**config.mk**
```make
export PLATFORM = asap7
export DESIGN_NAME = pong_game_ctrl_flat
export DESIGN_NICKNAME = d
export VERILOG_FILES = /design/src/rtl/pong_game_ctrl_if.sv /design/src/rtl/pong_game_ctrl.sv /design/src/flat_wrapper.sv
export SDC_FILE = /design/constraint.sdc
export NUM_CORES = 1
export LEC_CHECK = 0
export BUFFER_PORTS_ARGS = -buffer_cell BUFx2_ASAP7_75t_R
export CAP_MARGIN = 20
export CORE_MARGIN = 1
export CORE_UTILIZATION = 27
export CORNER = TC
export CTS_CLUSTER_SIZE = 40
export DETAILED_ROUTE_END_ITERATION = 12
export PLACE_DENSITY_LB_ADDON = 0.15
export SLEW_MARGIN = 20
export SYNTH_ARGS = -nofsm -noshare
export SYNTH_HDL_FRONTEND = slang
export SYNTH_SLANG_ARGS = --single-unit
```
**constraint.sdc**
```tcl
# times in ps, capacitances in fF
create_clock -name clk -period 472 [get_ports clk]
set_clock_uncertainty 20 [all_clocks]
set_input_delay 47.2 -clock clk [delete_from_list [all_inputs] [get_ports clk]]
set_output_delay 47.2 -clock clk [all_outputs]
set_load 0.5 [all_outputs]
```
**src/rtl/pong_game_ctrl_if.sv**
```systemverilog
// pong_game_ctrl_if: event/button inputs and state/score outputs between the game controller and the pong datapath
interface pong_game_ctrl_if;
  logic       refr_tick;
  logic [1:0] button;
  logic       hit;
  logic       miss;
  logic       gra_still;
  logic       ball_reload;
  logic [7:0] score;
  logic [1:0] lives;
  logic [1:0] game_state;
  modport master (output refr_tick, button, hit, miss, input gra_still, ball_reload, score, lives, game_state);
  modport slave (input refr_tick, button, hit, miss, output gra_still, ball_reload, score, lives, game_state);
endinterface

```
**src/rtl/pong_game_ctrl.sv**
```systemverilog
// pong_game_ctrl: game sequencer owning state, BCD score, lives and inter-ball delay; PONG_CTRL_AUTOSERVE_EN serves new balls without a button press
module pong_game_ctrl #(
  parameter int LIVES      = 3,
  parameter int WAIT_TICKS = 120
) (
  input logic             clk,
  input logic             reset,
  pong_game_ctrl_if.slave bus
);
  typedef enum logic [1:0] {NEWGAME = 2'b00, PLAY = 2'b01, NEWBALL = 2'b10, OVER = 2'b11} state_t;
  state_t     state, state_n;
  logic [7:0] timer, score_r;
  logic [1:0] lives_r;
  logic       reload_r, press, serve;
  assign press = |bus.button;
`ifdef PONG_CTRL_AUTOSERVE_EN
  assign serve = 1'b1;
`else
  assign serve = press;
`endif
  function automatic logic [7:0] bcd_inc(input logic [7:0] s);
    logic carry;
    carry = s[3:0] == 4'd9;
    return {carry ? (s[7:4] == 4'd9 ? 4'd0 : s[7:4] + 4'd1) : s[7:4], carry ? 4'd0 : s[3:0] + 4'd1};
  endfunction
  always_ff @(posedge clk)
    if (reset) state <= NEWGAME;
    else state <= state_n;
  always_comb begin
    state_n = state;
    case (state)
      NEWGAME: state_n = press ? PLAY : NEWGAME;
      PLAY:    state_n = !bus.miss ? PLAY : (lives_r <= 2'd1 ? OVER : NEWBALL);
      NEWBALL: state_n = (timer == 8'd0 && serve) ? PLAY : NEWBALL;
      OVER:    state_n = timer == 8'd0 ? NEWGAME : OVER;
    endcase
  end
  // miss outranks hit in PLAY; countdowns only advance on frame ticks in the waiting states
  always_ff @(posedge clk)
    if (reset) begin
      score_r  <= 8'h00;
      lives_r  <= 2'(LIVES);
      timer    <= 8'd0;
      reload_r <= 1'b0;
    end else begin
      reload_r <= state != PLAY && state_n == PLAY;
      case (state)
        NEWGAME: begin
          score_r <= 8'h00;
          lives_r <= 2'(LIVES);
        end
        PLAY:
          if (bus.miss) begin
            lives_r <= lives_r - 2'd1;
            timer   <= 8'(WAIT_TICKS);
          end else if (bus.hit) score_r <= bcd_inc(score_r);
        NEWBALL:
          if (bus.refr_tick && timer != 8'd0) timer <= timer - 8'd1;
        OVER:
          if (timer == 8'd0) begin
            score_r <= 8'h00;
            lives_r <= 2'(LIVES);
          end else if (bus.refr_tick) timer <= timer - 8'd1;
      endcase
    end
  always_comb begin
    bus.gra_still   = state != PLAY;
    bus.game_state  = state;
    bus.ball_reload = reload_r;
    bus.score       = score_r;
    bus.lives       = lives_r;
  end
endmodule
```
**src/flat_wrapper.sv**
```systemverilog
// flat-port wrapper written by rule: the top's interface ports become plain ports
module pong_game_ctrl_flat 
#(
  parameter int LIVES      = 3,
  parameter int WAIT_TICKS = 120
)
  (clk, reset, bus_refr_tick, bus_button, bus_hit, bus_miss, bus_gra_still, bus_ball_reload, bus_score, bus_lives, bus_game_state);
  pong_game_ctrl_if bus_i ();
  input logic clk;
  input logic reset;
  input wire logic [$bits(bus_i.refr_tick)-1:0] bus_refr_tick;
  input wire logic [$bits(bus_i.button)-1:0] bus_button;
  input wire logic [$bits(bus_i.hit)-1:0] bus_hit;
  input wire logic [$bits(bus_i.miss)-1:0] bus_miss;
  output wire logic [$bits(bus_i.gra_still)-1:0] bus_gra_still;
  output wire logic [$bits(bus_i.ball_reload)-1:0] bus_ball_reload;
  output wire logic [$bits(bus_i.score)-1:0] bus_score;
  output wire logic [$bits(bus_i.lives)-1:0] bus_lives;
  output wire logic [$bits(bus_i.game_state)-1:0] bus_game_state;
  assign bus_i.refr_tick = bus_refr_tick;
  assign bus_i.button = bus_button;
  assign bus_i.hit = bus_hit;
  assign bus_i.miss = bus_miss;
  assign bus_gra_still = bus_i.gra_still;
  assign bus_ball_reload = bus_i.ball_reload;
  assign bus_score = bus_i.score;
  assign bus_lives = bus_i.lives;
  assign bus_game_state = bus_i.game_state;
  pong_game_ctrl #(.LIVES(LIVES), .WAIT_TICKS(WAIT_TICKS)) u_core (.clk(clk), .reset(reset), .bus(bus_i));
endmodule
```
==> results.txt, run 1 <==
Status = completed
Mean area per synthesized cell = 0.127 um^2
Net Switching = 0.0000431 W
Final period util = 64.7%
GR Overflow Total = 0
TritonCTS clock tree = built
Layout cell share with drive strength beyond 1 = 38.6%
Mapped Nets = 144
DIE WIDTH = 10.0 um
Antenna cells = 0
GRT Util Overall = 4.44%
CP startpoint kind = register
Gate power share = 32.5%
Delay-heaviest family, CP = flip-flops
Final std cells w/o fill = 216
CP Data Required Time = 487 ps
Total die area = 100 um^2
Total power = 0.000132 W
CTS buffer count = 3
Routed WL per cell = 1.58 um
Standard-cell rows = 29
P&R area growth vs syn = 18.1%
Clock transition at path regs = 38 ps
Placed insts = 212
Max Clk Rate = 3.28 GHz
IO Port Bufs = 20
Area contributors post-synth = DFFHQNx1 (35%), OA21x2 (5.3%), OR3x1 (5.0%)
Crit-path max cell delay = 96 ps
Seq cells post-synth = 21
Mapped Area = 17.4 um^2
VDD IR max = 0.00117 V
Yosys cell types = 31
I/O pins = 21
Cells after synthesis = 137
Count of final setup violators = 0
Worst Path Buf+Inv = 1
Root buf cell = BUFx2
Post-layout min period = 305 ps
Async set-reset flop share out of synthesis = 0%
H-tree levels = 1
NumNets Final = 166
First-pass GRT wire length = 577 um
Power Density = 6460 mW/mm^2
Int Power = 0.0000893 W
Setup_tns = 0 ps
Clock latency at the later pin of the worst-skew pair = 48 ps
Num Clock Sinks = 21
Final Max Slew Viols = 0
Crit end category = register
Hold_ws = 4.25 ps
Quantity of gates resized following cts = 0
DRC Markers = 0
Via density = 5.96
Largest net degree at the start of global routing = 14
Initial DRC Count = 27
Crit path arrival time = 320 ps
CTS Hold Bufs = 0
Top-area cell type share of the netlist area = 35.3%
Hold path start = reset
Warnings from Yosys = 1
Sw frac = 32.6%
Cell Chain, Critical Path = INVx1 -> AND4x2 -> AO221x1 -> NOR2x1 -> AND4x1
Commonest cells in the synthesized netlist = DFFHQNx1 (21), INVx1 (18), OR3x1 (10)
RSZ-0062 raised after global routing = false
Slowest cell on the critical path = DFFHQNx1
Hold crit path type = primary input to register
GPL Wtd Cong = 0.493
Final wirelength = 341 um
Reg-to-Reg Start = u_core.bus.game_state[1]
Vias in the first global route = 1,283
Most frequent cell after synthesis = DFFHQNx1
Initial DRT Pass Iterations = 2
Die Ht = 10.0 um
Post-CTS Setup Bufs = 0
Launch point of the worst path = u_core.bus.game_state[1]
Leak Pwr = 17.2 nW
Clock power share = 18.9%
Antenna Nets Post-Route = 0
Max cap viols = 0
Max FO, Critical Path = 13
Final core occ = 32.8%
Post-synth top area cell = DFFHQNx1
Seq/Total Area, Yosys = 35.3%
Vias = 1,288
CP Class = register to register
Flop pwr share = 48.6%
Dpl hpwl = 268 um
Final hold violation count = 0
Slew HR = 71.3%
Core area = 62.6 um^2
Worst Tran Pin Value = 91.9 ps
Initial core utilization = 27.7%
Clock buffer depth = 2
Ys flop type = DFFHQNx1
-- flip-flops by register name (all words and copies together), names as in the netlist --
register                flops
u_core.bus.ball_reload      1
u_core.bus.lives            2
u_core.bus.score            8
u_core.bus.game_state       2
u_core.timer                8
-- cell usage in the layout (no fill, tap or decap), types with 2 or more instances in the layout --
master / instances
AND2x2: 8
AND3x1: 4
AND3x2: 2
AND4x1: 4
AND4x2: 2
AO21x1: 8
AO32x1: 2
AOI21x1: 6
BUFx2: 24
DFFHQNx1: 21
INVx1: 18
INVx2: 2
NAND2x1: 5
NOR2x1: 3
OA211x2: 6
OA21x2: 9
OAI21x1: 2
OR2x2: 3
OR3x1: 10
OR4x1: 4
OR5x1: 2
XNOR2x1: 3
XNOR2x2: 3
-- per-layer routing --
metal / wire [um] / vias to the layer above / global-route usage, %
M4: 21 / 17 / 1.59
M7: 0 / - / 0
M2: 142 / 704 / 9.91
M6: 0 / 0 / 0
M5: 13 / 0 / 1.62
M3: 164 / 42 / 8.55
M1: - / 525 / -
-- stage by stage --
stage               area, um^2  setup WS (ps)
floorplan                 17.4            203
global placement          20.2            176
detailed placement        20.2            168
CTS                       20.5            164
global route              20.5            154
finish                    20.5            167
-- power by group through the flow --
stage / logic [W] / registers, W / clock network, W
detailed placement: 0.0000431 / 0.0000669 / 0
CTS: 0.0000432 / 0.0000645 / 0.0000257
global route: 0.0000451 / 0.0000649 / 0.0000272
global placement: 0.0000431 / 0.0000668 / 0
finish: 0.0000430 / 0.0000644 / 0.0000250
floorplan: 0.0000382 / 0.0000656 / 0
-- layout make-up --
type | instances | area (um^2)
repair buffers | 20 | 1.46
inverters | 20 | 0.904
clock buffers | 4 | 0.292
multi-input cells | 93 | 10.0
well taps | 58 | 1.69
fillers | 311 | 42.1
flip-flops and latches | 21 | 6.12
-- path summary, 6_finish.rpt --
kind                              end  slack [ps]  depth (start not counted)
setup / recovery  u_core.bus.score[1]         167                          5
hold / removal    u_core.bus.score[5]           4                          2
setup reg to reg  u_core.bus.score[1]         167                          5
hold reg to reg   u_core.bus.score[7]          47                          2
-- kinds of logic (layout without fill, tap and decap cells) --
| family | count (synthesis) | after routing | synth area share, % |
|---|---|---|---|
| and+or+nand+nor | 51 | 51 | 29.3 |
| AOI/OAI and AO/OA | 36 | 36 | 22.8 |
| buffers and inverters | 23 | 44 | 6.88 |
| DFF | 21 | 21 | 35.3 |
| xor gates and xnor gates | 6 | 6 | 5.79 |
No activity file was read; power rests on OpenSTA's default activity.
==> inputs of run 2 (changes only) <==
==> constraint.sdc (replaced) <==
# times in ps, capacitances in fF
create_clock -name clk -period 280 [get_ports clk]
set_clock_uncertainty 20 [all_clocks]
set_input_delay 28 -clock clk [delete_from_list [all_inputs] [get_ports clk]]
set_output_delay 28 -clock clk [all_outputs]
set_load 0.5 [all_outputs]
==> results.txt, run 2 (synthesis gave the netlist of run 1 again) <==
GR Overflow Total = 0
Hold crit path type = primary input to register
First-pass GRT wire length = 591 um
TritonCTS clock tree = built
Crit path arrival time = 283 ps
Leak Pwr = 19.3 nW
CP Class = register to register
IO Port Bufs = 20
Net Switching = 0.0000763 W
Worst Tran Pin Value = 69.9 ps
Num Clock Sinks = 21
CTS buffer count = 3
M3 Wirelength = 168 um
Crit-path max cell delay = 67 ps
Power Density = 10,800 mW/mm^2
Sw frac = 32.5%
Vias in the first global route = 1,325
M4 Wirelength = 19 um
P&R area growth vs syn = 25.6%
Fillers = 321
Antenna Nets Post-Route = 0
FF/Latch Area = 6.12 um^2
Largest net degree at the start of global routing = 12
Post-layout min period = 269 ps
Dpl hpwl = 273 um
Standard-cell rows = 29
Commonest non-fill, non-tap cell in the layout = BUFx2
DIE WIDTH = 10.0 um
Final std cells w/o fill = 231
NumNets Final = 181
Die Ht = 10.0 um
Final period util = 96.1%
Final Max Slew Viols = 0
Total die area = 100 um^2
H-tree levels = 1
Int Power = 0.000158 W
Via density = 5.93
Final core occ = 34.9%
Clock buffer depth = 2
Total power = 0.000235 W
Status = completed
GPL Wtd Cong = 0.504
Routed WL per cell = 1.53 um
Clock power share = 18.7%
I/O pins = 21
Clock transition at path regs = 39 ps
Post-route worst setup slack = 10.9 ps
Core area = 62.6 um^2
Worst Path Buf+Inv = 0
Multi-input logic area = 10.0 um^2
Most frequent cells in the layout = BUFx2 (29), DFFHQNx1 (21), INVx1 (18)
Final hold violation count = 0
CP Data Required Time = 294 ps
Root buf cell = BUFx2
Delay-heaviest family, CP = simple AND/OR/NAND/NOR gates
VDD IR max = 0.00179 V
Setup_tns = 0 ps
Initial core utilization = 27.7%
Max cap viols = 0
DRC Markers = 0
Flop pwr share = 44.4%
Placed insts = 222
Initial DRT Pass Iterations = 2
CP startpoint kind = register
Final wirelength = 354 um
Post-CTS Setup Bufs = 0
Max FO, Critical Path = 8
Clock latency at the later pin of the worst-skew pair = 48 ps
Max Clk Rate = 3.72 GHz
GRT Util Overall = 4.58%
RSZ-0062 raised after global routing = false
Pre-CTS setup slack = 16.2 ps
Cell Chain, Critical Path = AND5x2 -> NAND2x2 -> OA21x2 -> OR5x1 -> AOI21x1
Gate power share = 37.0%
Vias = 1,369
Initial DRC Count = 14
M2 WL = 153 um
Crit end category = register
Antenna cells = 0
Layout cell share with drive strength beyond 1 = 43.9%
Slew HR = 78.1%
Count of final setup violators = 0
Slowest cell on the critical path = DFFHQNx1
[run 2: cell types whose count changed in the layout (fill, tap and decap cells not counted)]
| cell | delta |
|---|---|
| BUFx3 | +9 |
| BUFx2 | +5 |
| BUFx6f | +1 |
[run 2: final cells by class]
| cell class | instances | share of cell area, % |
|---|---|---|
| Multi-Input combinational cell | 93 | 46.1 |
| Tap cell | 58 | 7.75 |
| Inverter | 20 | 4.14 |
| Sequential cell | 21 | 28.1 |
| Clock buffer | 4 | 1.34 |
| Timing Repair Buffer | 35 | 12.6 |
[run 2: timing repair]
action / CTS / global route
resized for setup: 0 / 0
hold buffers: 5 / 0
hold endpoints to repair: 7 / 0
[run 2: power by group through the flow]
stage / logic (W) / registers (W) / clock network (W)
floorplan: 0.0000644 / 0.000111 / 0
global placement: 0.0000855 / 0.000108 / 0
detailed placement: 0.0000856 / 0.000108 / 0
CTS: 0.0000877 / 0.000104 / 0.0000442
global route: 0.0000913 / 0.000105 / 0.0000466
finish: 0.0000868 / 0.000104 / 0.0000438
[run 2: layer usage]
metal / part of all wire (%) / track usage (%)
M7: 0 / 0
M5: 3.4 / 1.53
M6: 0 / 0
M2: 43 / 10.1
M3: 47 / 9.30
M4: 5.4 / 1.22
[run 2: per-stage QoR]
| stage | hold slack [ps] | area, um^2 |
|---|---|---|
| final | 0.653 | 21.8 |
| after global routing | 1.79 | 21.8 |
| after CTS | 1.38 | 21.8 |
| after detailed placement | 45.1 | 21.2 |
| after global placement | 45.0 | 21.2 |
| after floorplan | 27.3 | 17.4 |
[run 2: final timing paths]
check | cells after the start | slack (ps) | startpoint | endpoint
setup / recovery | 5 | 11 | u_core.timer[7] | u_core.bus.score[6]
hold / removal | 3 | 0.7 | reset | u_core.bus.score[5]
setup reg to reg | 5 | 11 | u_core.timer[7] | u_core.bus.score[6]
hold reg to reg | 2 | 46 | u_core.bus.score[7] | u_core.bus.score[7]
[run 2: worst reg2reg max path, delay by kind of cell, from the launching register on]
family | cells | stage delay, ps
AND/OR/NAND/NOR | 3 | 116
AO/OA/AOI/OAI | 2 | 52
flip-flops | 1 | 67
==> inputs of run 3 (changes only) <==
--- a/config.mk
+++ b/config.mk
@@ -5,11 +5,13 @@
 export SDC_FILE = /design/constraint.sdc
 export NUM_CORES = 1
 export LEC_CHECK = 0
+export ABC_AREA = 1
 export BUFFER_PORTS_ARGS = -buffer_cell BUFx2_ASAP7_75t_R
 export CAP_MARGIN = 20
 export CORE_MARGIN = 1
 export CORE_UTILIZATION = 27
 export CORNER = TC
+export CTS_BUF_LIST = BUFx16f_ASAP7_75t_R
 export CTS_CLUSTER_SIZE = 40
 export DETAILED_ROUTE_END_ITERATION = 12
 export PLACE_DENSITY_LB_ADDON = 0.15
==> results.txt, run 3 <==
Status = completed
Initial DRT Pass Iterations = 2
Cells after synthesis = 176
Fillers = 393
Pre-CTS setup slack = 12.1 ps
CTS buffer count = 3
End point of the critical path = u_core.bus.score[4]
Setup_tns = 0 ps
Crit end category = register
Cell Chain, Critical Path = NAND2x2 -> NOR2x2 -> NAND2x2 -> AOI21x1 -> NAND2x2 -> OAI21x1 -> OAI21x1
Num Clock Sinks = 21
Post-CTS Setup Bufs = 0
R2R cell count = 7
Seq/Total Area, Yosys = 28.8%
Commonest non-fill, non-tap cell in the layout = INVx1
Antenna cells = 0
Root buf cell = BUFx16f
Most used cell along the critical path = NAND2x2
Worst Tran Pin Value = 69.6 ps
Routed WL per cell = 1.44 um
Max cap viols = 0
Final core occ = 34.4%
Int Power = 0.000230 W
Die Ht = 10.9 um
CP Data Required Time = 282 ps
Mean area per synthesized cell = 0.121 um^2
Ys flop type = DFFHQNx1
Post-synth top area cell = DFFHQNx1
Clock power share = 31.8%
RSZ-0062 raised after global routing = false
Via density = 5.44
Crit-path max cell delay = 59 ps
Delay-heaviest family, CP = simple AND/OR/NAND/NOR gates
Dpl hpwl = 316 um
Core area = 76.0 um^2
Layout cell share with drive strength beyond 1 = 33.5%
Launch point of the worst path = u_core.timer[0]
Hold path cells = 3
Vias = 1,470
Flop pwr share = 31.9%
Async set-reset flop share out of synthesis = 0%
H-tree levels = 1
Gate power share = 36.3%
Clock latency at the later pin of the worst-skew pair = 37 ps
Sw frac = 33.9%
Max Clk Rate = 3.79 GHz
R2R Path End = u_core.bus.score[4]
Initial core utilization = 28.0%
IO Port Bufs = 20
Antenna Nets Post-Route = 0
Worst Path Buf+Inv = 0
Crit path depth = 7
First-pass GRT wire length = 677 um
P&R area growth vs syn = 22.8%
VDD IR max = 0.00459 V
DIE WIDTH = 10.9 um
Leak Pwr = 23.3 nW
Commonest cells in the synthesized netlist = INVx1 (22), DFFHQNx1 (21), AOI21x1 (19), NAND2x1 (19), NOR2x1 (18)
GR Overflow Total = 0
Most frequent cell after synthesis = INVx1
Most frequent cells in the layout = INVx1 (22), DFFHQNx1 (21), BUFx2 (20)
Count of final setup violators = 0
Reg-to-Reg Start = u_core.timer[0]
Area contributors post-synth = DFFHQNx1 (29%), AOI21x1 (10%), NAND2x1 (7.8%)
GRT Util Overall = 4.34%
Total die area = 118 um^2
CTS Hold Bufs = 0
Power Density = 13,300 mW/mm^2
Worst R2R Setup Slack = 16 ps
Fin area = 26.1 um^2
Seq cells post-synth = 21
Crit path arrival time = 266 ps
CP Class = register to register
Quantity of gates resized following cts = 0
Clock buffer depth = 2
Max FO, Critical Path = 7
Hold crit path type = primary input to register
Mapped Nets = 183
Largest net degree at the start of global routing = 15
Net Switching = 0.000118 W
Post-layout min period = 264 ps
Standard-cell rows = 32
NumNets Final = 214
Final hold violation count = 0
DRC Markers = 0
Final wirelength = 390 um
Yosys cell types = 29
TritonCTS clock tree = built
Clock transition at path regs = 11 ps
Post-route worst setup slack = 16.3 ps
Initial DRC Count = 19
Final Max Slew Viols = 0
Slowest cell on the critical path = DFFHQNx1
Vias in the first global route = 1,490
Warnings from Yosys = 1
CP startpoint kind = register
Mapped Area = 21.3 um^2
Final period util = 94.2%
Slew HR = 78.3%
Hold_ws = 17.9 ps
Placed cell area = 25.1 um^2
Top-area cell type share of the netlist area = 28.8%
I/O pins = 21
GPL Wtd Cong = 0.517
run 3: cell count changes after synthesis, moves of 5 or more:
cell,delta
NOR2x1,+15
NAND2x1,+14
AOI21x1,+13
OAI21x1,+8
OR3x1,-7
NAND3x1,+5
OA211x2,-5
run 3: kinds of logic after synthesis:
logic type	count (synthesis)	synth area share (%)
and+or+nand+nor	66	32.0
AOI/OAI and AO/OA	52	27.3
buffers and inverters	33	8.84
DFF	21	28.8
xor gates and xnor gates	4	3.02
run 3: metal layers:
| layer | wire (um) | share of wire, % | GRT usage [%] |
|---|---|---|---|
| M6 | 0 | 0 | 0 |
| M2 | 178 | 46 | 10.1 |
| M7 | 0 | 0 | 0 |
| M5 | 10 | 2.6 | 1.15 |
| M3 | 188 | 48 | 8.54 |
| M4 | 13 | 3.3 | 1.27 |
run 3: worst min path at each step:
stage               slack (ps)            start                        to
global placement            38  u_core.timer[7]           u_core.timer[7]
floorplan                   29            reset       u_core.bus.score[5]
detailed placement          36  u_core.timer[7]           u_core.timer[7]
global route                20    bus_button[1]  u_core.bus.game_state[0]
CTS                         18            reset       u_core.bus.lives[1]
finish                      18            reset       u_core.bus.lives[1]
run 3: power by group through the flow:
| stage | clock [W] | sequential [W] | combinational [W] |
|---|---|---|---|
| 2_1_floorplan | 0 | 0.000113 | 0.000106 |
| 3_3_place_gp | 0 | 0.000114 | 0.000129 |
| 3_5_place_dp | 0 | 0.000113 | 0.000128 |
| 4_1_cts | 0.000112 | 0.000111 | 0.000129 |
| 5_1_grt | 0.000115 | 0.000112 | 0.000134 |
| 6_report | 0.000111 | 0.000111 | 0.000126 |
run 3: stage by stage:
stage	std cells	power [W]
finish	270	0.000349
global route	270	0.000361
CTS	270	0.000352
detailed placement	266	0.000242
global placement	266	0.000242
floorplan	176	0.000219
run 3: cell type report:
type | count | area (um^2) | share of cell area [%]
clock buffers | 3 | 0.962 | 3.68
flip-flops and latches | 21 | 6.12 | 23.4
multi-input cells | 122 | 13.3 | 50.8
repair buffers | 30 | 2.33 | 8.93
well taps | 64 | 1.87 | 7.14
inverters | 29 | 1.52 | 5.80
clock inverters | 1 | 0.0583 | 0.223
run 3: tightest hold or removal path, delay by kind of cell:
kind / cells / cell delay [ps]
buffers and inverters: 2 / 44
AND/OR/NAND/NOR: 1 / 14
